`src/rtl/spi_regfile_pkg.sv`:
```
// Purpose : shared types and constants for the SPI register-file peripheral.
// Latency : n/a (declarations only).
// Backpressure: n/a.
// Contents: frame state enum, R/W bit encoding, frame length helper.
package spi_regfile_pkg;

  typedef enum logic [2:0] {
    ST_IDLE = 3'd0,
    ST_CMD  = 3'd1,
    ST_DATA = 3'd2,
    ST_DONE = 3'd3,
    ST_OVER = 3'd4
  } spi_state_e;

  localparam logic SPI_WRITE = 1'b1;
  localparam logic SPI_READ  = 1'b0;

  // R/W bit + address field + data field.
  function automatic int frame_len(input int addr_w, input int data_w);
    return 1 + addr_w + data_w;
  endfunction

endpackage

```
`src/rtl/spi_sync_edge.sv`:
```
// Purpose : synchronise one asynchronous pin into clk and flag its edges.
// Latency : level after SYNC_STAGES clk; rise/fall pulses after SYNC_STAGES+1 clk.
// Backpressure: none; pulses are single-cycle and not held.
// Ports: clk, rst_n (async active-low); pin async input;
//   level synchronised value; rise/fall one-cycle registered edge pulses.
module spi_sync_edge #(
  parameter int   SYNC_STAGES = 2,
  parameter logic RST_VAL     = 1'b0
) (
  input  logic clk,
  input  logic rst_n,
  input  logic pin,
  output logic level,
  output logic rise,
  output logic fall
);

  logic [SYNC_STAGES-1:0] sync_q;
  logic                   prev_q;
  logic                   rise_q;
  logic                   fall_q;

  // Reset value matches the pin's idle level so release from reset
  // never manufactures an edge.
  always_ff @(posedge clk or negedge rst_n) begin
    if (!rst_n) begin
      sync_q <= {SYNC_STAGES{RST_VAL}};
      prev_q <= RST_VAL;
      rise_q <= 1'b0;
      fall_q <= 1'b0;
    end else begin
      sync_q <= {sync_q[SYNC_STAGES-2:0], pin};
      prev_q <= sync_q[SYNC_STAGES-1];
      rise_q <= sync_q[SYNC_STAGES-1] & ~prev_q;
      fall_q <= ~sync_q[SYNC_STAGES-1] & prev_q;
    end
  end

  assign level = sync_q[SYNC_STAGES-1];
  assign rise  = rise_q;
  assign fall  = fall_q;

endmodule

```
`src/rtl/spi_regfile_peripheral.sv`:
```
// Purpose : SPI mode-0 peripheral giving write (and optional read) access to NUM_REGS x DATA_W registers.
// Latency : pin edges act SYNC_STAGES+1 clk after the transition; a frame commits SYNC_STAGES+2 clk after nCS rises.
// Backpressure: none; the controller cannot be stalled, so SCLK phases must last >= SYNC_STAGES+2 clk.
// Ports: clk, rst_n (async active-low); nCS/SCLK/COPI SPI inputs; CIPO/cipo_oe SPI output and pad enable;
//   reg_q flattened registers (reg i at [i*DATA_W +: DATA_W]); wr_strobe one-hot update pulse; err rejected-frame pulse.
// Build option: define SPI_READBACK_EN to include the read path; otherwise CIPO/cipo_oe are 0 and reads are rejected.
module spi_regfile_peripheral
  import spi_regfile_pkg::*;
#(
  parameter int NUM_REGS    = 5,
  parameter int ADDR_W      = 7,
  parameter int DATA_W      = 8,
  parameter int SYNC_STAGES = 2
) (
  input  logic                       clk,
  input  logic                       rst_n,
  input  logic                       nCS,
  input  logic                       SCLK,
  input  logic                       COPI,
  output logic                       CIPO,
  output logic                       cipo_oe,
  output logic [NUM_REGS*DATA_W-1:0] reg_q,
  output logic [NUM_REGS-1:0]        wr_strobe,
  output logic                       err
);

  localparam int FRAME_LEN = frame_len(ADDR_W, DATA_W);
  localparam int CMD_LEN   = 1 + ADDR_W;
  localparam int CNT_W     = $clog2(FRAME_LEN + 1);

  logic ncs_lvl, ncs_rise, ncs_fall;
  logic sclk_lvl_unused, sclk_rise, sclk_fall;
  logic copi_lvl, copi_rise_unused, copi_fall_unused;

  spi_sync_edge #(.SYNC_STAGES(SYNC_STAGES), .RST_VAL(1'b1)) u_sync_ncs (
    .clk(clk), .rst_n(rst_n), .pin(nCS),
    .level(ncs_lvl), .rise(ncs_rise), .fall(ncs_fall)
  );
  spi_sync_edge #(.SYNC_STAGES(SYNC_STAGES), .RST_VAL(1'b0)) u_sync_sclk (
    .clk(clk), .rst_n(rst_n), .pin(SCLK),
    .level(sclk_lvl_unused), .rise(sclk_rise), .fall(sclk_fall)
  );
  spi_sync_edge #(.SYNC_STAGES(SYNC_STAGES), .RST_VAL(1'b0)) u_sync_copi (
    .clk(clk), .rst_n(rst_n), .pin(COPI),
    .level(copi_lvl), .rise(copi_rise_unused), .fall(copi_fall_unused)
  );

  spi_state_e                 state_q;
  logic [CNT_W-1:0]           cnt_q;
  logic [FRAME_LEN-1:0]       shift_q;
  logic [FRAME_LEN-1:0]       shift_d;
  logic [NUM_REGS*DATA_W-1:0] regs_q;
  logic [NUM_REGS-1:0]        wr_strobe_q;
  logic                       err_q;

  logic                       frm_wr;
  logic                       frm_rd;
  logic                       frm_addr_ok;
  logic [ADDR_W-1:0]          frm_addr;
  logic [DATA_W-1:0]          frm_dat;
  logic                       sclk_rise_act;

  assign shift_d       = {shift_q[FRAME_LEN-2:0], copi_lvl};
  // Fields of a complete frame, valid while in DONE.
  assign frm_wr        = (shift_q[FRAME_LEN-1] == SPI_WRITE);
  assign frm_rd        = (shift_q[FRAME_LEN-1] == SPI_READ);
  assign frm_addr      = shift_q[DATA_W +: ADDR_W];
  assign frm_dat       = shift_q[DATA_W-1:0];
  // Extra bit so NUM_REGS == 2**ADDR_W does not wrap to zero.
  assign frm_addr_ok   = ({1'b0, frm_addr} < (ADDR_W+1)'(NUM_REGS));
  assign sclk_rise_act = sclk_rise & ~ncs_lvl;

  // Frame FSM. nCS rise takes priority over everything, including an
  // SCLK edge detected in the same cycle.
  always_ff @(posedge clk or negedge rst_n) begin
    if (!rst_n) begin
      state_q     <= ST_IDLE;
      cnt_q       <= '0;
      shift_q     <= '0;
      regs_q      <= '0;
      wr_strobe_q <= '0;
      err_q       <= 1'b0;
    end else begin
      wr_strobe_q <= '0;
      err_q       <= 1'b0;
      if (ncs_rise) begin
        state_q <= ST_IDLE;
        case (state_q)
          ST_DONE: begin
            if (frm_wr) begin
              if (frm_addr_ok) begin
                for (int i = 0; i < NUM_REGS; i++) begin
                  if (frm_addr == ADDR_W'(i)) begin
                    regs_q[i*DATA_W +: DATA_W] <= frm_dat;
                    wr_strobe_q[i]             <= 1'b1;
                  end
                end
              end else begin
                err_q <= 1'b1;
              end
            end else if (frm_rd) begin
`ifndef SPI_READBACK_EN
              // No read path in this build: a read is an unusable frame.
              err_q <= 1'b1;
`endif
            end
          end
          // A frame with zero bits is a bare nCS blip and is ignored.
          ST_CMD, ST_DATA: err_q <= (cnt_q != '0);
          ST_OVER:         err_q <= 1'b1;
          default: ;
        endcase
      end else if (ncs_fall) begin
        state_q <= ST_CMD;
        cnt_q   <= '0;
        shift_q <= '0;
      end else if (sclk_rise_act) begin
        case (state_q)
          ST_CMD: begin
            shift_q <= shift_d;
            cnt_q   <= cnt_q + CNT_W'(1);
            if (cnt_q == CNT_W'(CMD_LEN-1)) state_q <= ST_DATA;
          end
          ST_DATA: begin
            shift_q <= shift_d;
            cnt_q   <= cnt_q + CNT_W'(1);
            if (cnt_q == CNT_W'(FRAME_LEN-1)) state_q <= ST_DONE;
          end
          ST_DONE: state_q <= ST_OVER;
          default: ;
        endcase
      end
    end
  end

`ifdef SPI_READBACK_EN
  logic [DATA_W-1:0] sout_q;
  logic [DATA_W-1:0] rd_dat;
  logic              oe_q;
  logic              cmd_rd;

  // Bits just completed by the current SCLK rise: {rw, addr}.
  assign cmd_rd = (shift_d[ADDR_W] == SPI_READ);

  always_comb begin
    rd_dat = '0;
    for (int i = 0; i < NUM_REGS; i++) begin
      if (shift_d[ADDR_W-1:0] == ADDR_W'(i)) rd_dat = regs_q[i*DATA_W +: DATA_W];
    end
  end

  // The first SCLK fall of the data phase precedes the controller's
  // sampling of the MSB, so shifting starts only after one data bit.
  always_ff @(posedge clk or negedge rst_n) begin
    if (!rst_n) begin
      sout_q <= '0;
      oe_q   <= 1'b0;
    end else if (ncs_rise || ncs_fall) begin
      sout_q <= '0;
      oe_q   <= 1'b0;
    end else if (sclk_rise_act) begin
      if (state_q == ST_CMD && cnt_q == CNT_W'(CMD_LEN-1) && cmd_rd) begin
        sout_q <= rd_dat;
        oe_q   <= 1'b1;
      end
    end else if (sclk_fall && state_q == ST_DATA && cnt_q > CNT_W'(CMD_LEN)) begin
      sout_q <= {sout_q[DATA_W-2:0], 1'b0};
    end
  end

  assign CIPO    = oe_q & sout_q[DATA_W-1];
  assign cipo_oe = oe_q;
`else
  logic sclk_fall_unused;
  assign sclk_fall_unused = sclk_fall;
  assign CIPO             = 1'b0;
  assign cipo_oe          = 1'b0;
`endif

  assign reg_q     = regs_q;
  assign wr_strobe = wr_strobe_q;
  assign err       = err_q;

endmodule

```
`config.mk`:
```
export PLATFORM = ihp-sg13g2
export DESIGN_NAME = spi_regfile_peripheral
export DESIGN_NICKNAME = d
export VERILOG_FILES = /design/src/rtl/spi_regfile_pkg.sv /design/src/rtl/spi_sync_edge.sv /design/src/rtl/spi_regfile_peripheral.sv
export SDC_FILE = /design/constraint.sdc
export NUM_CORES = 1
export LEC_CHECK = 0
export BUFFER_PORTS_ARGS = -buffer_cell sg13g2_buf_2
export CAP_MARGIN = 25
export CELL_PAD_IN_SITES_DETAIL_PLACEMENT = 1
export CELL_PAD_IN_SITES_GLOBAL_PLACEMENT = 2
export CORE_ASPECT_RATIO = 0.8
export CORE_MARGIN = 18
export CORE_UTILIZATION = 41
export CTS_CLUSTER_DIAMETER = 100
export DETAILED_ROUTE_END_ITERATION = 8
export HOLD_SLACK_MARGIN = 0.05
export PLACE_DENSITY_LB_ADDON = 0.3
export SLEW_MARGIN = 10
export SYNTH_ARGS = -nofsm -noshare
export SYNTH_HDL_FRONTEND = slang
export SYNTH_SLANG_ARGS = --single-unit
```
`constraint.sdc`:
```
create_clock -name clk -period 1.7 [get_ports clk]
set_input_delay 0.34 -clock clk [delete_from_list [all_inputs] [get_ports clk]]
set_output_delay 0.34 -clock clk [all_outputs]
set_load 0.05 [all_outputs]
```
==> out/metrics.csv, run 1 <==
metric,value,unit
critical-path-top-delay-family,simple AND/OR/NAND/NOR gates,
drc_errors,0,
die_x,170,microns
syn_area_per_cell,24.5,sq um
antenna_found_initial,0,
cts_setup_buffers,0,
top_layer_used,Metal4,
peakVddDrop,3.77,mV
drt_pre_antenna_iters,4,
viasPerCell,6.14,
hold_viol,0,
post-route-cell-area,6930,sq um
synthCells,242,
mostFrequentLayoutCells,"dfrbpq_1 (81), buf_2 (52), mux2_1 (44), inv_1 (26), buf_1 (22)",
syn_area,5920,sq um
synthSimpleGateAreaFrac,10.1,%
diodes,0,
finalSetupViolCount,0,
tightest_slew,352,ps
critPathKind,register to register,
synth_mux_area_share,13.5,%
max_freq,661,MHz
rsz0062_at_grt,no,
cts_buffer_depth,2,
place_area,6460,sq um
cts_made_buffers,17,
hold_class,input port to register,
max_stage_delay,330,ps
violations,fanout limit,
die_h,143,microns
cts_root_buf,buf_4,
grt_usage,6.04,%
port_buffers,50,
layout.nets,330,
fin_crit_sh,89.0,%
preCtsSetupSlack,212,ps
endpoint_kind,register,
powerDensity,569,nW/um^2
dr_wl_metal4,24,microns
overflow,0,
worstSkewPairLatency,330,ps
wl_per_cell,30.1,microns
first_global_vias,2372,
path_buf_inv,1,
synth_compound_area_share,6.28,%
ys_types,30,
totalWireLength,10200,microns
wl_metal3,4960,microns
synth_comb_area_leader,multiplexers,
start_kind,register,
taps,0,
tns,0,ps
place_congestion,0.500,
yosysWarnings,1,
cap_viol_max_count,0,
status,"finished, violations left",
cp.arrival,1720,ps
crit_path_top_delay_cell,nand4_1,
dpl.hpwl,7340,microns
clock-sinks,81,
cts_hold_buf,0,
h-tree-depth,4,
num_rows,28,
max_slew_margin,85.9,%
cts_tree,done,
min_period,1510,ps
fill_cells,868,
initial_core_util,41.8,%
io_pins,53,
final_core_utilization,48.9,%
drv_slew,0,
p_total,3.94,mW
fp.coreArea,14200,sq um
ant_nets,0,
drt_iter0_markers,97,
place_inst,306,
synth-seq-area-share,67.0,%
final_common_cell,dfrbpq_1,
vias,2077,
route.layer.metal2.wl,5200,microns
holdWs,95.0,ps
crit_path_max_fanout,6,
drive_above_1_share,22.2,%
setup_slack,188,ps
post_cts_resized,0,
ys_seq_elements,81,
die-area,24400,sq um
crit_required,1910,ps
area_growth,17.0,%
stdcell_count,338,
synth-xor-area-share,0.245,%
fin_worst_skew,2.84,ps
drv_fanout,1,
clk_pin_slew,30,ps
p_leak,469,nW
worstPathCellList,"and2_1, nand4_1, nor4_1, buf_1, mux2_1",
grt_start_max_net_pins,17,
grt_pass1_wl,16100,microns
==> area by class of cell <==
class | instances | area [sq um] | share of cell area (%)
Multi-Input combinational cell | 138 | 1780 | 25.7
Clock inverter | 15 | 81.6 | 1.18
Sequential cell | 81 | 3970 | 57.3
Timing Repair Buffer | 74 | 631 | 9.11
Clock buffer | 17 | 392 | 5.65
Inverter | 11 | 59.9 | 0.864
Tie cell | 2 | 14.5 | 0.209
==> registers in the layout, indices dropped and copies added, names as in the netlist <==
signal and cells:
reg_q 40, shift_q 16, cnt_q 5, wr_strobe 5
state_q 3, u_sync_copi.sync_q 2, u_sync_ncs.sync_q 2, u_sync_sclk.sync_q 2
err 1, u_sync_ncs.fall 1, u_sync_ncs.prev_q 1, u_sync_ncs.rise 1
u_sync_sclk.prev_q 1, u_sync_sclk.rise 1
==> cell families after synthesis <==
| family | Yosys count |
|---|---|
| AO/OA/AOI/OAI | 33 |
| XOR/XNOR | 1 |
| buffers and inverters | 22 |
| flip-flops | 81 |
| multiplexers | 44 |
| other | 1 |
| AND/OR/NAND/NOR | 60 |
==> power by group <==
group / switching, mW / internal [mW]
logic: 0.0599 / 0.0244
registers: 0.0124 / 2.59
clock network: 0.515 / 0.735
==> metal layers <==
layer,track usage (%),vias to the layer above
Metal5,0,-
Metal4,0,0
Metal3,10.2,6
Metal2,14.4,982
Metal1,-,1089
==> path summary, 6_finish.rpt <==
path	start	to	slack, ps	cells past startpoint
worst max-delay path	state_q[1]	reg_q[32]	190	5
worst min-delay path	SCLK	u_sync_sclk.sync_q[0]	100	1
worst max register to register	state_q[1]	reg_q[32]	190	5
worst min register to register	u_sync_sclk.sync_q[0]	u_sync_sclk.sync_q[1]	190	0
max in group asynchronous	rst_n	reg_q[38]	940	3
min in group asynchronous	rst_n	reg_q[0]	250	1
==> worst register-to-register path, stage delays in order, from the launching register on <==
cell,delay (ps)
dfrbpq_1,240
and2_1,170
nand4_1,330
nor4_1,230
buf_1,230
mux2_1,200
==> synthesized netlist by cell type, drive strengths merged <==
| master | n | area, sq um |
|---|---|---|
| nor2b | 4 | 36.3 |
| nand2 | 4 | 29.0 |
| a21o | 18 | 229 |
| or3 | 1 | 14.5 |
| o21ai | 5 | 45.4 |
| inv | 11 | 59.9 |
| nor2 | 8 | 58.1 |
| xnor2 | 1 | 14.5 |
| nand2b | 2 | 18.1 |
| nand3b | 1 | 12.7 |
| and2 | 16 | 145 |
| nor3 | 7 | 70.8 |
| or4 | 2 | 32.7 |
| nand3 | 3 | 27.2 |
| mux2 | 44 | 798 |
| or2 | 2 | 18.1 |
| a22oi | 1 | 10.8 |
| a221oi | 1 | 14.5 |
| and4 | 1 | 14.5 |
| nand4 | 1 | 10.9 |
| and3 | 1 | 12.7 |
| a21oi | 8 | 72.6 |
| dfrbpq | 81 | 3970 |
| tielo | 1 | 7.26 |
| nor4 | 7 | 98.0 |
| buf | 11 | 103 |
Note: power is estimated with default switching activity, not from simulation.
==> run 2, diff against run 1 <==
--- a/config.mk
+++ b/config.mk
@@ -12,6 +12,7 @@
 export CORE_ASPECT_RATIO = 0.8
 export CORE_MARGIN = 18
 export CORE_UTILIZATION = 41
+export CTS_BUF_LIST = sg13g2_buf_4 sg13g2_buf_8 sg13g2_buf_16
 export CTS_CLUSTER_DIAMETER = 100
 export DETAILED_ROUTE_END_ITERATION = 8
 export HOLD_SLACK_MARGIN = 0.05
==> run 2 against run 1 <==
The flow still finishes with violations (fanout limit); count of clock-buffer cells in the layout unchanged; combinational power up 4.5%; clock power up 69%; worst setup slack better by 15 ps; maximum frequency up 0.98%; hold slack better by 30 ps; die area unchanged; first-iteration DRC count up 8.2%; global-route usage up 0.16 points; wire length up 0.88%; via count up 0.72%; total power up 22%.
==> out/metrics.csv, run 2 (synthesis results as in run 1) <==
metric,value,unit,change
status,"finished, violations left",,
violations,fanout limit,,
hold_class,input port to asynchronous set/reset pin,,
fin_worst_skew,4.21,ps,+1.37 ps
drt_iter0_markers,105,,+8.2%
cts_tree,done,,
antenna_found_initial,0,,unchanged
cp.arrival,1840,ps,+120 ps
finalSetupViolCount,0,,unchanged
drv_fanout,1,,unchanged
crit_required,2040,ps,+130 ps
die_x,170,microns,unchanged
overflow,0,,unchanged
rsz0062_at_grt,no,,
dpl.hpwl,7340,microns,unchanged
p_total,4.80,mW,+22%
drt_pre_antenna_iters,4,,unchanged
clock-sinks,81,,unchanged
viasPerCell,6.13,,-0.16%
crit_path_max_fanout,6,,unchanged
area_growth,23.7,%,
r2r-end,reg_q[32],,
grt_pass1_wl,16300,microns,+1.3%
initial_core_util,41.8,%,unchanged
worstPathCellList,"and2_1, nand4_1, nor4_1, buf_1, mux2_1",,
h-tree-depth,4,,unchanged
cap_viol_max_count,0,,unchanged
grt_usage,6.20,%,+0.16 points
critPathKind,register to register,,
min_period,1500,ps,-14.6 ps
rrSetupSlack,200,ps,about the same
cts_made_buffers,17,,unchanged
wl_per_cell,30.1,microns,about the same
fin_crit_sh,88.1,%,-0.86 points
diodes,0,,unchanged
max_slew_margin,86.0,%,about the same
post-route-cell-area,7330,sq um,+5.7%
r2r_start,state_q[1],,
fp.coreArea,14200,sq um,unchanged
endpoint_kind,register,,
crit_path_top_delay_cell,nand4_1,,
totalWireLength,10300,microns,+0.88%
drc_errors,0,,unchanged
taps,0,,unchanged
start_kind,register,,
reg2reg_depth,5,,unchanged
powerDensity,655,nW/um^2,+15%
io_pins,53,,unchanged
mostFrequentLayoutCells,"dfrbpq_1 (81), buf_2 (52), mux2_1 (44), inv_1 (26), buf_1 (22)",,
hold_viol,0,,unchanged
vias,2092,,+0.72%
tightest_slew,351,ps,-1.52 ps
drive_above_1_share,22.0,%,-0.20 points
die_h,143,microns,unchanged
place_congestion,0.500,,unchanged
layout.nets,333,,+0.91%
path_buf_inv,1,,unchanged
first_global_vias,2374,,+0.084%
place_area,6460,sq um,unchanged
final_common_cell,dfrbpq_1,,
preCtsSetupSlack,212,ps,unchanged
ant_nets,0,,unchanged
setup_slack,202,ps,+14.6 ps
cts_root_buf,buf_4,,
p_leak,457,nW,-2.5%
critical-path-top-delay-family,simple AND/OR/NAND/NOR gates,,
max_stage_delay,330,ps,about the same
tns,0,ps,unchanged
peakVddDrop,11.4,mV,+200%
max_freq,668,MHz,+0.98%
num_rows,28,,unchanged
clk_pin_slew,40,ps,about the same
worstSkewPairLatency,460,ps,+130 ps
die-area,24400,sq um,unchanged
cts_buffer_depth,2,,unchanged
post_cts_resized,0,,unchanged
port_buffers,50,,unchanged
grt_start_max_net_pins,17,,unchanged
largest_register_ffs,40,,unchanged
drv_slew,0,,unchanged
crit_cells,5,,unchanged
[run 2: worst max path at each step]
| stage | from | slack [ps] | end |
|---|---|---|---|
| finish | state_q[1] | 200 | reg_q[32] |
| global route | state_q[1] | 90 | reg_q[32] |
| CTS | state_q[1] | 190 | reg_q[32] |
| detailed placement | state_q[1] | 210 | reg_q[32] |
| global placement | u_sync_ncs.sync_q[1] | 340 | shift_q[11] |
| floorplan | u_sync_ncs.rise | 410 | reg_q[10] |
[run 2: area by class of cell]
class	count	area [sq um]
Fill cell	840	6850
Sequential cell	81	3970
Multi-Input combinational cell	138	1780
Clock buffer	17	740
Timing Repair Buffer	77	680
Clock inverter	15	81.6
Inverter	11	59.9
Tie cell	2	14.5
[run 2: metal layers]
| layer | routed length (microns) | share of wire [%] | track usage (%) |
|---|---|---|---|
| Metal2 | 5300 | 52 | 15.0 |
| Metal3 | 4930 | 48 | 10.4 |
| Metal4 | 42 | 0.41 | 0 |
| Metal5 | 14 | 0.14 | 0 |
[run 2: power breakdown]
part	total (mW)	switching, mW	internal, mW
Clock	2.11	0.642	1.46
Combinational	0.0882	0.0601	0.0281
Sequential	2.60	0.0122	2.59
[run 2: repair_timing]
action / CTS / global route
hold buffers: 3 / 0
hold endpoints to repair: 3 / 0
setup buffers: 0 / 0
[run 2: through the flow]
stage / utilization, % / instances / hold WS (ps)
2_1_floorplan: - / 243 / 184
3_3_place_gp: 45.6 / 306 / 184
3_5_place_dp: 45.6 / 306 / 186
4_1_cts: 51.7 / 341 / 111
5_1_grt: 51.7 / 341 / 100
6_report: 51.7 / 341 / 126
==> run 3, diff against run 2 <==
--- a/config.mk
+++ b/config.mk
@@ -8,10 +8,10 @@
 export BUFFER_PORTS_ARGS = -buffer_cell sg13g2_buf_2
 export CAP_MARGIN = 25
 export CELL_PAD_IN_SITES_DETAIL_PLACEMENT = 1
-export CELL_PAD_IN_SITES_GLOBAL_PLACEMENT = 2
+export CELL_PAD_IN_SITES_GLOBAL_PLACEMENT = 1
 export CORE_ASPECT_RATIO = 0.8
 export CORE_MARGIN = 18
-export CORE_UTILIZATION = 41
+export CORE_UTILIZATION = 47
 export CTS_BUF_LIST = sg13g2_buf_4 sg13g2_buf_8 sg13g2_buf_16
 export CTS_CLUSTER_DIAMETER = 100
 export DETAILED_ROUTE_END_ITERATION = 8
==> run 3 against run 2 <==
The flow still finishes with violations (fanout limit); global-route usage up 0.71 points; cell count up 1.5%; hold slack worse by 11 ps; clock skew down 0.64 ps; largest cell class unchanged; critical endpoint is now reg_q[36]; first-iteration DRC count up 8.6%; register-to-register slack about the same; critical path depth unchanged; highest routed layer is now Metal4; core utilization up 8.4 points.
==> out/metrics.csv, run 3 (synthesis results as in run 1) <==
metric,value,unit,change
first_global_vias,2419,,+1.9%
critPathKind,register to register,,
ant_nets,0,,unchanged
preCtsSetupSlack,205,ps,-6.76 ps
drt_iter0_markers,114,,+8.6%
endpoint_kind,register,,
num_rows,26,,-7.1%
final_common_cell,dfrbpq_1,,
r2r-end,reg_q[36],,
tns,0,ps,unchanged
drive_above_1_share,21.7,%,-0.32 points
die_h,136,microns,-4.9%
p_leak,329,nW,-28%
peakVddDrop,8.82,mV,-22%
drt_pre_antenna_iters,4,,unchanged
diodes,0,,unchanged
max_slew_margin,86.0,%,about the same
max_freq,669,MHz,+0.22%
holdWs,115,ps,-10.5 ps
initial_core_util,48.3,%,+6.5 points
fin_crit_sh,87.9,%,-0.19 points
path_buf_inv,1,,unchanged
critPathCapture,reg_q[36],,
violations,fanout limit,,
hold_class,input port to asynchronous set/reset pin,,
place_area,6490,sq um,+0.53%
cts_tree,done,,
reg2reg_depth,5,,unchanged
dpl.hpwl,7390,microns,+0.70%
stdcell_count,346,,+1.5%
start_kind,register,,
fp.coreArea,12300,sq um,-13%
cts_root_buf,buf_4,,
max_stage_delay,340,ps,about the same
io_pins,53,,unchanged
final_core_utilization,60.1,%,+8.4 points
viasPerCell,6.18,,+0.77%
r2r_start,state_q[1],,
crit_required,2040,ps,about the same
drc_errors,0,,unchanged
antenna_found_initial,0,,unchanged
area_growth,24.5,%,
status,"finished, violations left",,
fin_worst_skew,3.56,ps,-0.644 ps
rsz0062_at_grt,no,,
overflow,0,,unchanged
rrSetupSlack,210,ps,about the same
taps,0,,unchanged
grt_pass1_wl,16500,microns,+1.1%
grt_start_max_net_pins,17,,unchanged
mostFrequentLayoutCells,"dfrbpq_1 (81), buf_2 (51), mux2_1 (44), buf_1 (28), inv_1 (26)",,
place_inst,311,,+1.6%
crit_path_top_delay_cell,nand4_1,,
drv_fanout,1,,unchanged
crit_start,state_q[1],,
crit_path_max_fanout,6,,unchanged
use_metal3,10.8,%,+0.40 points
post-route-cell-area,7370,sq um,+0.62%
hold_viol,0,,unchanged
setup_slack,206,ps,+3.28 ps
place_congestion,0.497,,-0.56%
grt_usage,6.91,%,+0.71 points
largest_register_ffs,40,,unchanged
p_total,4.78,mW,-0.40%
finalSetupViolCount,0,,unchanged
worstSkewPairLatency,460,ps,about the same
crit_cells,5,,unchanged
powerDensity,648,nW/um^2,-1.0%
fill_cells,704,,-16%
drv_slew,0,,unchanged
die-area,22000,sq um,-9.9%
worstPathCellList,"and2_1, nand4_1, nor4_2, buf_1, mux2_1",,
wl_per_cell,30.3,microns,+0.44%
global_route.usage.metal2,17.8,%,+2.9 points
port_buffers,50,,unchanged
clk_pin_slew,40,ps,about the same
layout.nets,338,,+1.5%
cts_made_buffers,17,,unchanged
busiest_layer,Metal2,,
cts_setup_buffers,0,,unchanged
cts_buffer_depth,2,,unchanged
cap_viol_max_count,0,,unchanged
cp.arrival,1830,ps,about the same
min_period,1490,ps,-3.28 ps
totalWireLength,10500,microns,+1.9%
tightest_slew,350,ps,-1.01 ps
clock-sinks,81,,unchanged
metal4_usage,0,%,unchanged
vias,2139,,+2.2%
critical-path-top-delay-family,simple AND/OR/NAND/NOR gates,,
die_x,162,microns,-5.2%
h-tree-depth,4,,unchanged
[run 3: changes by cell type in the layout (fill, tap and decap cells not counted)]
cell	previous run	this run
buf_2	52	51
buf_1	22	28
nor4_2	2	3
nor4_1	5	4
[run 3: how the worst min path moves through the flow]
stage                                from               endpoint  slack [ps]  cells after the start
floorplan           u_sync_copi.sync_q[0]  u_sync_copi.sync_q[1]         180                      0
global placement    u_sync_sclk.sync_q[0]  u_sync_sclk.sync_q[1]         180                      0
detailed placement  u_sync_copi.sync_q[0]  u_sync_copi.sync_q[1]         180                      0
CTS                                 rst_n               reg_q[4]         110                      1
global route                        rst_n               reg_q[4]         100                      1
finish                              rst_n               reg_q[4]         110                      1
[run 3: per-layer routing]
layer | routed length (microns) | up-vias
Metal2 | 5580 | 1022
Metal5 | 0 | -
Metal3 | 4850 | 14
Metal4 | 46 | 0
Metal1 | - | 1103
[run 3: worst register-to-register path, delay by kind of cell (launching register included)]
| kind | cells | stage delay, ps |
|---|---|---|
| buffers and inverters | 1 | 220 |
| AND/OR/NAND/NOR | 3 | 740 |
| flip-flops | 1 | 240 |
| multiplexers | 1 | 200 |
[run 3: cell type report]
| type | count | area (sq um) | area share (%) |
|---|---|---|---|
| clock buffers | 17 | 740 | 10.0 |
| clock inverters | 15 | 81.6 | 1.11 |
| inverters | 11 | 59.9 | 0.812 |
| multi-input cells | 138 | 1790 | 24.3 |
| flip-flops and latches | 81 | 3970 | 53.8 |
| tie cells | 2 | 14.5 | 0.197 |
| repair buffers | 82 | 715 | 9.69 |
[run 3: where the power goes]
| group | switching [mW] | internal, mW | total [mW] |
|---|---|---|---|
| logic | 0.0610 | 0.0292 | 0.0902 |
| registers | 0.0126 | 2.59 | 2.61 |
| clock network | 0.621 | 1.46 | 2.08 |
| total | 0.694 | 4.09 | 4.78 |
[run 3: timing repair]
item / CTS / global route
endpoints found under the hold margin: 3 / 0
hold buffers: 3 / 0
endpoints found under the setup margin: 0 / 5
gates resized for setup: 0 / 1
